==> src/rtl/pencoder_scan_disp.sv <==
// -----------------------------------------------------------------------------
// pencoder_scan_disp
//
// Registered priority encoder driving a time-multiplexed, active-low hex
// 7-segment display.
//
// The request vector is registered into in_q. On the next edge in_q is
// encoded to the index of its highest set bit, together with a valid flag.
// A free-running divider steps a digit pointer. Each cycle the pointer and
// the encoded index produce the registered segment and anode outputs.
//
// Optional feature:
//   PENC_LSB_PRIO_EN - when defined, the lowest set bit wins instead of the
//                      highest. Nothing else changes.
//
// Ports:
//   clk    - system clock; all state changes on the rising edge
//   rst_n  - asynchronous active-low reset
//   en     - encoder enable; low forces idx=0, valid=0
//   hold   - while high (and en high), idx/valid keep their value
//   in     - request vector; bit IN_W-1 has the highest priority
//   idx    - registered encoded index
//   valid  - registered: at least one request bit set and en high
//   seg    - active-low segments {g,f,e,d,c,b,a}, registered
//   an     - active-low digit enables, one-hot-low, registered
// -----------------------------------------------------------------------------
module pencoder_scan_disp #(
    parameter int IN_W     = 16,
    parameter int DIGITS   = 2,
    parameter int SCAN_DIV = 50000
) (
    input  logic                      clk,
    input  logic                      rst_n,
    input  logic                      en,
    input  logic                      hold,
    input  logic [IN_W-1:0]           in,
    output logic [$clog2(IN_W)-1:0]   idx,
    output logic                      valid,
    output logic [6:0]                seg,
    output logic [DIGITS-1:0]         an
);

    localparam int IDX_W = $clog2(IN_W);
    localparam int DIV_W = $clog2(SCAN_DIV);
    localparam int PTR_W = (DIGITS > 1) ? $clog2(DIGITS) : 1;

    localparam logic [6:0] SEG_BLANK = 7'h7F;

    // Active-low hex font, bit order {g,f,e,d,c,b,a}.
    function automatic logic [6:0] hex_decode(input logic [3:0] nib);
        logic [6:0] s;
        case (nib)
            4'h0: s = 7'h40;
            4'h1: s = 7'h79;
            4'h2: s = 7'h24;
            4'h3: s = 7'h30;
            4'h4: s = 7'h19;
            4'h5: s = 7'h12;
            4'h6: s = 7'h02;
            4'h7: s = 7'h78;
            4'h8: s = 7'h00;
            4'h9: s = 7'h10;
            4'hA: s = 7'h08;
            4'hB: s = 7'h03;
            4'hC: s = 7'h46;
            4'hD: s = 7'h21;
            4'hE: s = 7'h06;
            default: s = 7'h0E;
        endcase
        return s;
    endfunction

    logic [IN_W-1:0]     in_q,    in_d;
    logic [IDX_W-1:0]    idx_q,   idx_d;
    logic                valid_q, valid_d;
    logic [DIV_W-1:0]    div_q,   div_d;
    logic [PTR_W-1:0]    ptr_q,   ptr_d;
    logic [6:0]          seg_q,   seg_d;
    logic [DIGITS-1:0]   an_q,    an_d;

    logic [IDX_W-1:0]    enc;
    logic [4*DIGITS-1:0] idx_ext;
    logic [3:0]          nibble;

    // Priority encoder over the registered request vector.
    always_comb begin
        // NOTE: every combinational output gets a default first so that no
        // path leaves it unassigned; otherwise a latch is inferred.
        enc = '0;
`ifdef PENC_LSB_PRIO_EN
        // Scan downward so the lowest set bit is written last and wins.
        for (int i = IN_W - 1; i >= 0; i--) begin
            if (in_q[i]) enc = IDX_W'(i);
        end
`else
        // Scan upward so the highest set bit is written last and wins.
        for (int i = 0; i < IN_W; i++) begin
            if (in_q[i]) enc = IDX_W'(i);
        end
`endif
    end

    // Next-state logic for the encoder stages.
    always_comb begin
        in_d    = in;
        idx_d   = idx_q;
        valid_d = valid_q;
        if (!en) begin
            idx_d   = '0;
            valid_d = 1'b0;
        end else if (!hold) begin
            idx_d   = enc;
            valid_d = |in_q;
        end
    end

    // Scan divider and digit pointer run freely, independent of en/hold.
    always_comb begin
        div_d = div_q + DIV_W'(1);
        ptr_d = ptr_q;
        if (div_q == DIV_W'(SCAN_DIV - 1)) begin
            div_d = '0;
            ptr_d = (ptr_q == PTR_W'(DIGITS - 1)) ? '0 : ptr_q + PTR_W'(1);
        end
    end

    // Display: select nibble ptr_q of the zero-extended index.
    always_comb begin
        idx_ext              = '0;
        idx_ext[IDX_W-1:0]   = idx_q;
        nibble               = '0;
        for (int d = 0; d < DIGITS; d++) begin
            if (ptr_q == PTR_W'(d)) nibble = idx_ext[d*4 +: 4];
        end
        an_d  = ~(DIGITS'(1) << ptr_q);
        seg_d = valid_q ? hex_decode(nibble) : SEG_BLANK;
    end

    // NOTE: sequential state uses non-blocking assignments so every flop
    // samples the pre-edge values regardless of statement order.
    always_ff @(posedge clk or negedge rst_n) begin
        if (!rst_n) begin
            in_q    <= '0;
            idx_q   <= '0;
            valid_q <= 1'b0;
            div_q   <= '0;
            ptr_q   <= '0;
            seg_q   <= SEG_BLANK;
            an_q    <= '1;
        end else begin
            in_q    <= in_d;
            idx_q   <= idx_d;
            valid_q <= valid_d;
            div_q   <= div_d;
            ptr_q   <= ptr_d;
            seg_q   <= seg_d;
            an_q    <= an_d;
        end
    end

    assign idx   = idx_q;
    assign valid = valid_q;
    assign seg   = seg_q;
    assign an    = an_q;

endmodule
==> config.mk <==
export PLATFORM = ihp-sg13g2
export DESIGN_NAME = pencoder_scan_disp
export DESIGN_NICKNAME = d
export VERILOG_FILES = /design/src/rtl/pencoder_scan_disp.sv
export SDC_FILE = /design/constraint.sdc
export NUM_CORES = 1
export LEC_CHECK = 0
export ABC_AREA = 1
export BUFFER_PORTS_ARGS = -buffer_cell sg13g2_buf_2
export CAP_MARGIN = 20
export CELL_PAD_IN_SITES_DETAIL_PLACEMENT = 1
export CELL_PAD_IN_SITES_GLOBAL_PLACEMENT = 2
export CORE_ASPECT_RATIO = 0.5
export CORE_UTILIZATION = 37
export CTS_BUF_LIST = sg13g2_buf_4 sg13g2_buf_8 sg13g2_buf_16
export DETAILED_ROUTE_END_ITERATION = 8
export PLACE_DENSITY_LB_ADDON = 0.12
export SYNTH_ARGS = -nofsm -noshare
export SYNTH_HDL_FRONTEND = slang
export SYNTH_SLANG_ARGS = --single-unit
==> constraint.sdc <==
create_clock -name clk -period 1.93 [get_ports clk]
set_input_delay 0.2895 -clock clk [delete_from_list [all_inputs] [get_ports clk]]
set_output_delay 0.2895 -clock clk [all_outputs]
set_load 0.02 [all_outputs]
==> ihp-sg13g2_excerpts/config.mk <==
# Some lines of ihp-sg13g2/config.mk
# A value set with ?= is a default, which the design's own settings replace.
export DONT_USE_CELLS += \
sg13g2_lgcp_1 \
sg13g2_sighold \
sg13g2_slgcp_1 \
sg13g2_dfrbp_2
export IO_PLACER_V ?= Metal2
export IO_PLACER_H ?= Metal3
export MIN_ROUTING_LAYER    ?= Metal2
export MAX_ROUTING_LAYER    ?= Metal5
==> ihp-sg13g2_excerpts/tech.lef <==
# Some lines of ihp-sg13g2/lef/sg13g2_tech.lef
LAYER Metal2
  TYPE ROUTING ;
  DIRECTION VERTICAL ;
  PITCH 0.48 ;
  WIDTH 0.20 ;
END Metal2
LAYER Metal3
  TYPE ROUTING ;
  DIRECTION HORIZONTAL ;
  PITCH 0.42 ;
  WIDTH 0.20 ;
END Metal3
LAYER Metal4
  TYPE ROUTING ;
  DIRECTION VERTICAL ;
  PITCH 0.48 ;
  WIDTH 0.20 ;
END Metal4
LAYER Metal5
  TYPE ROUTING ;
  DIRECTION HORIZONTAL ;
  PITCH 0.42 ;
  WIDTH 0.20 ;
END Metal5
# Some lines of ihp-sg13g2/lef/sg13g2_stdcell.lef
SITE CoreSite
  CLASS CORE ;
  SIZE 0.48 BY 3.78 ;
END CoreSite
==> ihp-sg13g2_excerpts/setRC.tcl <==
# Some lines of ihp-sg13g2/setRC.tcl
# kohm/um and pF/um, for estimates until the routed wires are extracted.
set_layer_rc -layer Metal2 -resistance 2.53519E-03 -capacitance 1.69121E-04
set_layer_rc -layer Metal3 -resistance 1.54329E-03 -capacitance 1.82832E-04
set_layer_rc -layer Metal4 -resistance 6.31424E-04 -capacitance 1.66454E-04
set_layer_rc -layer Metal5 -resistance 6.84051E-04 -capacitance 8.57431E-05
set_wire_rc -signal -resistance 2.07259E-03 -capacitance 1.73072E-04
set_wire_rc -clock -resistance 2.48603E-03 -capacitance 1.44812E-04
==> ihp-sg13g2_excerpts/cells.lib <==
/* Excerpt of the cell library that the flow read, with its values unchanged. Cells: for some kinds
   of gate, the type with the most total area after synthesis. It also covers part of the worst
   setup path after layout. Some of that path's arcs have their delay table, with only the index
   points near the path's slews and loads. The other tables are samples, cut to their first index
   points. Everything else is left out. */
/* ihp-sg13g2/lib/sg13g2_stdcell_typ_1p20V_25C.lib */
library (sg13g2_stdcell_typ_1p20V_25C) {
  delay_model : table_lookup;
  capacitive_load_unit (1,pf);
  leakage_power_unit : "1pW";
  time_unit : "1ns";
  voltage_unit : "1V";
  nom_temperature : 25;
  nom_voltage : 1.2;
  operating_conditions (sg13g2_stdcell_typ_1p20V_25C) {
    process : 1;
    temperature : 25;
    voltage : 1.2;
  }
  lu_table_template (TIMING_DELAY_7x7ds1) {
    variable_1 : input_net_transition;
    variable_2 : total_output_net_capacitance;
  }
  power_lut_template (passive_POWER_7x1ds1) {
    variable_1 : input_transition_time;
  }
  cell (sg13g2_dfrbpq_1) {
    area : 48.9888;
    cell_leakage_power : 510.516;
    pin (Q) {
      direction : "output";
      function : "IQ";
      timing () {
        related_pin : "CLK";
        timing_sense : non_unate;
        timing_type : rising_edge;
        cell_rise (TIMING_DELAY_7x7ds1) {
          index_1 ("0.0186, 0.0966, 0.174");
          index_2 ("0.001, 0.0234");
          values ( \
            "0.156312, 0.221556", \
            "0.193883, 0.259702", \
            "0.219552, 0.28525" \
          );
        }
      }
    }
    pin (CLK) {
      direction : "input";
      capacitance : 0.00276968;
      rise_capacitance : 0.00296935;
      fall_capacitance : 0.00253673;
      internal_power () {
        rise_power (passive_POWER_7x1ds1) {
          index_1 ("0.0186, 0.0966, 0.174");
          values ( \
            "0.0110468, 0.0106605, 0.0106869" \
          );
        }
      }
    }
    pin (D) {
      direction : "input";
      capacitance : 0.00141962;
      rise_capacitance : 0.00140953;
      fall_capacitance : 0.00142972;
    }
    pin (RESET_B) {
      direction : "input";
      capacitance : 0.00508666;
      rise_capacitance : 0.00509659;
      fall_capacitance : 0.00507838;
    }
    ff (IQ,IQN) {
      clear : "RESET_B'";
      clocked_on : "CLK";
      next_state : "D";
    }
  }
  cell (sg13g2_inv_1) {
    area : 5.4432;
    cell_leakage_power : 63.0032;
    pin (Y) {
      direction : "output";
      function : "!(A)";
    }
    pin (A) {
      direction : "input";
      capacitance : 0.00286745;
      rise_capacitance : 0.0029192;
      fall_capacitance : 0.00281571;
    }
  }
  cell (sg13g2_nand2_1) {
    area : 7.2576;
    cell_leakage_power : 81.2456;
    pin (Y) {
      direction : "output";
      function : "!(A*B)";
      timing () {
        related_pin : "A";
        timing_sense : negative_unate;
        timing_type : combinational;
        cell_rise (TIMING_DELAY_7x7ds1) {
          index_1 ("0.0966, 0.174, 0.3294");
          index_2 ("0.001, 0.0234");
          values ( \
            "0.0437056, 0.129513", \
            "0.0541793, 0.163308", \
            "0.0673349, 0.215685" \
          );
        }
      }
    }
    pin (A) {
      direction : "input";
      capacitance : 0.00288593;
      rise_capacitance : 0.00292764;
      fall_capacitance : 0.00284422;
    }
    pin (B) {
      direction : "input";
      capacitance : 0.00297812;
      rise_capacitance : 0.00309603;
      fall_capacitance : 0.0028602;
    }
  }
  cell (sg13g2_nand2_2) {
    area : 10.8864;
    pin (Y) {
      direction : "output";
      function : "!(A*B)";
      timing () {
        related_pin : "A";
        timing_sense : negative_unate;
        timing_type : combinational;
        cell_fall (TIMING_DELAY_7x7ds1) {
          index_1 ("0.0186, 0.0966, 0.174");
          index_2 ("0.001, 0.0468");
          values ( \
            "0.027759, 0.128487", \
            "0.0486642, 0.169885", \
            "0.0604594, 0.205843" \
          );
        }
      }
    }
    pin (A) {
      direction : "input";
      capacitance : 0.00559162;
      rise_capacitance : 0.00568422;
      fall_capacitance : 0.00549903;
    }
    pin (B) {
      direction : "input";
      capacitance : 0.00571313;
      rise_capacitance : 0.00595231;
      fall_capacitance : 0.00547395;
    }
  }
  cell (sg13g2_nand3_1) {
    area : 9.072;
    pin (Y) {
      direction : "output";
      function : "!(A*B*C)";
      timing () {
        related_pin : "A";
        timing_sense : negative_unate;
        timing_type : combinational;
        cell_fall (TIMING_DELAY_7x7ds1) {
          index_1 ("0.0186, 0.0966, 0.174, 0.3294");
          index_2 ("0.001, 0.0234, 0.039");
          values ( \
            "0.0439296, 0.180243, 0.273306", \
            "0.0694206, 0.217081, 0.310674", \
            "0.0856332, 0.252329, 0.347774", \
            "0.108146, 0.311207, 0.416124" \
          );
        }
      }
    }
    pin (A) {
      direction : "input";
      capacitance : 0.00287977;
      rise_capacitance : 0.00291574;
      fall_capacitance : 0.0028438;
    }
    pin (B) {
      direction : "input";
      capacitance : 0.00300949;
      rise_capacitance : 0.00311491;
      fall_capacitance : 0.00290407;
    }
    pin (C) {
      direction : "input";
      capacitance : 0.00297917;
      rise_capacitance : 0.00310025;
      fall_capacitance : 0.00285809;
    }
  }
  cell (sg13g2_nand4_1) {
    area : 10.8864;
    pin (Y) {
      direction : "output";
      function : "!(A*B*C*D)";
      timing () {
        related_pin : "A";
        timing_sense : negative_unate;
        timing_type : combinational;
        cell_fall (TIMING_DELAY_7x7ds1) {
          index_1 ("0.0966, 0.174");
          index_2 ("0.001, 0.0234, 0.039");
          values ( \
            "0.0832838, 0.269501, 0.392465", \
            "0.101703, 0.302745, 0.426483" \
          );
        }
      }
    }
    pin (A) {
      direction : "input";
      capacitance : 0.00287103;
      rise_capacitance : 0.00290247;
      fall_capacitance : 0.00283958;
    }
    pin (B) {
      direction : "input";
      capacitance : 0.00301034;
      rise_capacitance : 0.00310698;
      fall_capacitance : 0.00291369;
    }
    pin (C) {
      direction : "input";
      capacitance : 0.00302907;
      rise_capacitance : 0.00313842;
      fall_capacitance : 0.00291972;
    }
    pin (D) {
      direction : "input";
      capacitance : 0.00299934;
      rise_capacitance : 0.00312127;
      fall_capacitance : 0.00287742;
    }
  }
  cell (sg13g2_nor2_1) {
    area : 7.2576;
    cell_leakage_power : 82.9235;
    pin (Y) {
      direction : "output";
      function : "!(A+B)";
    }
    pin (A) {
      direction : "input";
      capacitance : 0.00304068;
      rise_capacitance : 0.00301218;
      fall_capacitance : 0.00306918;
    }
    pin (B) {
      direction : "input";
      capacitance : 0.00291906;
      rise_capacitance : 0.00299277;
      fall_capacitance : 0.00284534;
    }
  }
  cell (sg13g2_nor3_2) {
    area : 16.3296;
    pin (Y) {
      direction : "output";
      function : "!(A+B+C)";
      timing () {
        related_pin : "C";
        timing_sense : negative_unate;
        timing_type : combinational;
        cell_rise (TIMING_DELAY_7x7ds1) {
          index_1 ("0.0186, 0.0966, 0.174, 0.3294, 0.6408");
          index_2 ("0.001, 0.0468");
          values ( \
            "0.0462979, 0.253526", \
            "0.0695274, 0.282839", \
            "0.0837911, 0.313448", \
            "0.103388, 0.372808", \
            "0.131708, 0.469908" \
          );
        }
      }
    }
    pin (A) {
      direction : "input";
      capacitance : 0.00575969;
      rise_capacitance : 0.00569391;
      fall_capacitance : 0.00582547;
    }
    pin (B) {
      direction : "input";
      capacitance : 0.0057518;
      rise_capacitance : 0.00575015;
      fall_capacitance : 0.00575344;
    }
    pin (C) {
      direction : "input";
      capacitance : 0.00557185;
      rise_capacitance : 0.00574315;
      fall_capacitance : 0.00540054;
    }
  }
  cell (sg13g2_o21ai_1) {
    area : 9.072;
    cell_leakage_power : 126.64;
    pin (Y) {
      direction : "output";
      function : "!((A1+A2)*B1)";
    }
    pin (A1) {
      direction : "input";
      capacitance : 0.00337155;
      rise_capacitance : 0.00346418;
      fall_capacitance : 0.00327892;
    }
    pin (A2) {
      direction : "input";
      capacitance : 0.0033406;
      rise_capacitance : 0.00352754;
      fall_capacitance : 0.00315366;
    }
    pin (B1) {
      direction : "input";
      capacitance : 0.00320963;
      rise_capacitance : 0.00329962;
      fall_capacitance : 0.00311964;
    }
  }
}
# Cells and area after synthesis, for the excerpt's cell types
# cell_type count total_area_um2
set synth_cells_by_type {}
lappend synth_cells_by_type {dfrbpq_1 47 2302.5}
lappend synth_cells_by_type {inv_1 44 239.5}
lappend synth_cells_by_type {nand2_1 26 188.7}
lappend synth_cells_by_type {nor2_1 19 137.9}
lappend synth_cells_by_type {o21ai_1 15 136.1}
lappend synth_cells_by_type {nand3_1 7 63.5}
lappend synth_cells_by_type {nor3_2 3 49.0}
lappend synth_cells_by_type {nand4_1 3 32.7}
lappend synth_cells_by_type {nand2_2 2 21.8}
lappend synth_cells_by_type {{types not in the excerpt (14)} 47 499.0}
lappend synth_cells_by_type {total 213 3670.5}

# Worst setup path after layout, arc by arc
# Loads are pin plus wire capacitance. Wire resistance can move a delay away from a plain table lookup.
dict set report layout_path_start {
  path_type {register to register}
  launch_clock_arrival_ns 0.1738
}
# cell_type pins edge_in_out wire_delay_in_ns input_slew_ns output_load_pF arc_delay_ns t_out_ns
set layout_path_arcs {}
lappend layout_path_arcs {dfrbpq_1 {CLK to Q} {rise to rise} 0.0000 0.0289 0.0192 0.2141 0.3879}
lappend layout_path_arcs {nand2_2 {A to Y} {rise to fall} 0.0003 0.0854 0.0202 0.0952 0.4834}
lappend layout_path_arcs {nor3_2 {C to Y} {fall to rise} 0.0002 0.0791 0.0191 0.1479 0.6315}
lappend layout_path_arcs {nand4_1 {A to Y} {rise to fall} 0.0002 0.1542 0.0216 0.2783 0.9100}
lappend layout_path_arcs {nor3_2 {C to Y} {fall to rise} 0.0002 0.2723 0.0177 0.1891 1.0993}
lappend layout_path_arcs {nand3_1 {A to Y} {rise to fall} 0.0001 0.1714 0.0208 0.2319 1.3313}
lappend layout_path_arcs {nor3_2 {C to Y} {fall to rise} 0.0002 0.2090 0.0199 0.1868 1.5182}
lappend layout_path_arcs {nand3_1 {A to Y} {rise to fall} 0.0001 0.1752 0.0063 0.1253 1.6436}
lappend layout_path_arcs {nand2_1 {A to Y} {fall to rise} 0.0001 0.0971 0.0062 0.0638 1.7075}
lappend layout_path_arcs {nor2b_2 {A to Y} {rise to fall} 0.0000 0.0488 0.0025 0.0296 1.7372}
dict set report layout_path_end {
  arrival_time_ns 1.7372
  t_required_ns 1.9926
  slack_ns 0.2555
}

==> flow_metrics.py <==
metrics = {
    "run_status": {
        "status": "finished clean",
    },
    "placed_design": {
        "post-dp-hpwl_um": 4744,
        "place_area_um2": 4013,
        "numPortBuffers": 33,
        "place_ws_ns": 0.2684,
        "gp_routability_congestion": 0.4433,
    },
    "synth": {
        "synthDistinctLibCells": 23,
        "synth_fp_nets": 233,
        "synth_area_um2": 3671,
        "yosys_warnings": 1,
        "synth_area_leader_cell": "dfrbpq_1",
        "ys_ff_latch": 47,
        "ys.flop_type": "dfrbpq_1",
        "synth_area_leaders": "dfrbpq_1 (63%), inv_1 (6.5%), nand2_1 (5.1%)",
        "avgSynthCellArea_um2": 17.23,
        "netlist_instances": 213,
        "yosys.area.top_type_share": 0.6273,
        "ys_seq_area_frac": 0.6273,
    },
    "finish": {
        "multi_input_area_um2": 1121,
        "syn2layout_area_growth_pct": 15.27,
        "final_util": 0.4437,
        "seq_area_um2": 2302,
        "diodes": 0,
        "nNetsFinal": 283,
        "final_layout_size_suffix_gt1_frac": 0.1870,
        "final_area_um2": 4231,
        "fillerInstances": 653,
    },
    "routing": {
        "vias_per_cell": 5.511,
        "drtAntennaViolNets": 0,
        "route.metal3.wl_um": 2383,
        "wl_metal2_um": 3488,
        "route.detailed.drc": 0,
        "dr_wl_metal4_um": 25,
        "wirelength_um": 5896,
        "first_pass_iters": 4,
        "wire_per_inst_um": 22.50,
        "routed-via-count": 1444,
        "drtIter0Drc": 58,
    },
    "clock_tree": {
        "cts_htree_levels": 3,
        "clk_pin_slew_worst_paths_ns": 0.03,
        "holdBufCountCts": 0,
        "post-cts-setup-buffers": 0,
        "ctsResizeCount": 0,
        "cts_buffers": 9,
        "cts-root-buf": "buf_8",
        "cts.path.max_buffers": 2,
        "cts_tree": "done",
        "clk_latency_ns": 0.17,
        "clock-sinks": 47,
    },
    "sta": {
        "fin_ws_ns": 0.2555,
        "period_needed_ns": 1.675,
        "fmax_ghz": 0.5972,
        "fin_worst_skew_ns": 0.002171,
        "worstMarginPinSlew_ns": 0.2723,
        "maxSlewHeadroom": 0.8914,
        "finalSetupViolations": 0,
        "finalSetupTns_ns": 0,
        "min_period_over_period": 0.8676,
        "drv_fanout": 0,
        "holdWs_ns": 0.2033,
        "grt_setup_unrepaired": "false",
        "final_hold_viol_count": 0,
        "finalMaxSlewViolations": 0,
    },
    "worst_setup_path": {
        "crit_fanout": 5,
        "slowest_stage": "nand4_1",
        "critPathTopFamily": "simple AND/OR/NAND/NOR gates",
        "slowest_delay_ns": 0.28,
        "cp.buffers_inverters": 0,
        "crit_type": "flip-flop to flip-flop",
        "path_cells": "nand2_2, nor3_2, nand4_1, nor3_2, nand3_1, nor3_2, nand3_1, nand2_1, nor2b_2",
        "crit_path_end_kind": "flip-flop",
        "required_ns": 1.99,
        "start_kind": "flip-flop",
        "cp.arrival_ns": 1.74,
        "rrSetupSlack_ns": 0.26,
        "cp_common_cell": "nor3_2",
    },
    "global_routing": {
        "grt_overflow": 0,
        "grt_pass1_wl_um": 9619,
        "antenna_found_initial": 0,
        "first_global_vias": 1585,
        "track_usage": 0.04748,
        "grt_start_max_net_pins": 9,
    },
    "hold_path": {
        "min_path_type": "primary input to flip-flop",
    },
    "die": {
        "die_h_um": 105.4,
        "dieArea_um2": 18540,
        "rows": 18,
        "io_pins": 34,
        "die_w_um": 175.9,
        "start_util": 0.3849,
        "core_um2": 9536,
        "taps": 0,
    },
    "pwr": {
        "power.density_nw_per_um2": 489.5,
        "p_leak_nw": 330.2,
        "ir_drop_mv": 4.698,
    },
    "job": {
        "drv_cap": 0,
    },
}
## final cells by class
| cell class | count | share of cell area |
|---|---|---|
| inverters | 44 | 0.05660 |
| repair buffers | 40 | 0.08276 |
| clock inverters | 1 | 0.001286 |
| flip-flops and latches | 47 | 0.5442 |
| multi-input cells | 121 | 0.2650 |
| clock buffers | 9 | 0.05017 |
## synth_stat cells, types with 2 or more instances
master	count
o21ai_1	15
nand4_1	3
nor3_2	3
nand2_2	2
and2_1	3
nand2_1	26
inv_1	44
nor4_1	3
nand3b_1	3
nand3_1	7
nor2_1	19
dfrbpq_1	47
nor3_1	6
xnor2_1	5
xor2_1	2
a21o_1	3
nor2b_1	5
a21oi_1	12
## kinds of logic after synthesis
| logic type | count (synthesis) | synth area share |
|---|---|---|
| and+or+nand+nor | 84 | 0.2007 |
| DFF | 47 | 0.6273 |
| buffers and inverters | 45 | 0.06723 |
| AOI/OAI and AO/OA | 30 | 0.07711 |
| xor gates and xnor gates | 7 | 0.02768 |
## placed cells by master (no fill, tap or decap), drive strengths merged
master  instances
a21o            3
or2             1
nor2b           6
nand3b          3
a21oi          12
xor2            2
inv            45
dfrbpq         47
buf            49
nand2b          2
nor2           19
and2            3
xnor2           5
nand4           3
nor3            9
o21ai          15
nor4            3
nand3           7
nand2          28
## through the flow
step / total power, mW / std cells
finish: 2.071 / 262
global route: 2.147 / 262
CTS: 2.093 / 262
detailed placement: 1.512 / 252
global placement: 1.510 / 252
floorplan: 1.443 / 213
## path summary, 6_finish.rpt
kind | endpoint | from | cells past startpoint
max in group asynchronous | div_q[15] | rst_n | 3
max | div_q[15] | div_q[0] | 9
min in group asynchronous | div_q[1] | rst_n | 1
min reg2reg | an[1] | ptr_q | 0
min | in_q[7] | in[7] | 1
max reg2reg | div_q[15] | div_q[0] | 9
## layer usage
metal / GRT usage / up-vias / share of wire
Metal1: - / 805 / -
Metal2: 0.1260 / 633 / 0.59
Metal3: 0.07138 / 6 / 0.40
Metal5: 0 / - / 0
Metal4: 0 / 0 / 0.0042
## power by group
group / switching [mW] / internal, mW
registers: 0.0143 / 1.35
clock network: 0.229 / 0.344
logic: 0.0860 / 0.0526
total: 0.329 / 1.74
## state kept, by name, indices dropped and copies added, names as in the netlist
| register | flops |
|---|---|
| in_q | 16 |
| idx | 4 |
| div_q | 16 |
| seg | 7 |
| an | 2 |
| valid | 1 |
| ptr_q | 1 |
No activity file was read; power rests on OpenSTA's default activity.
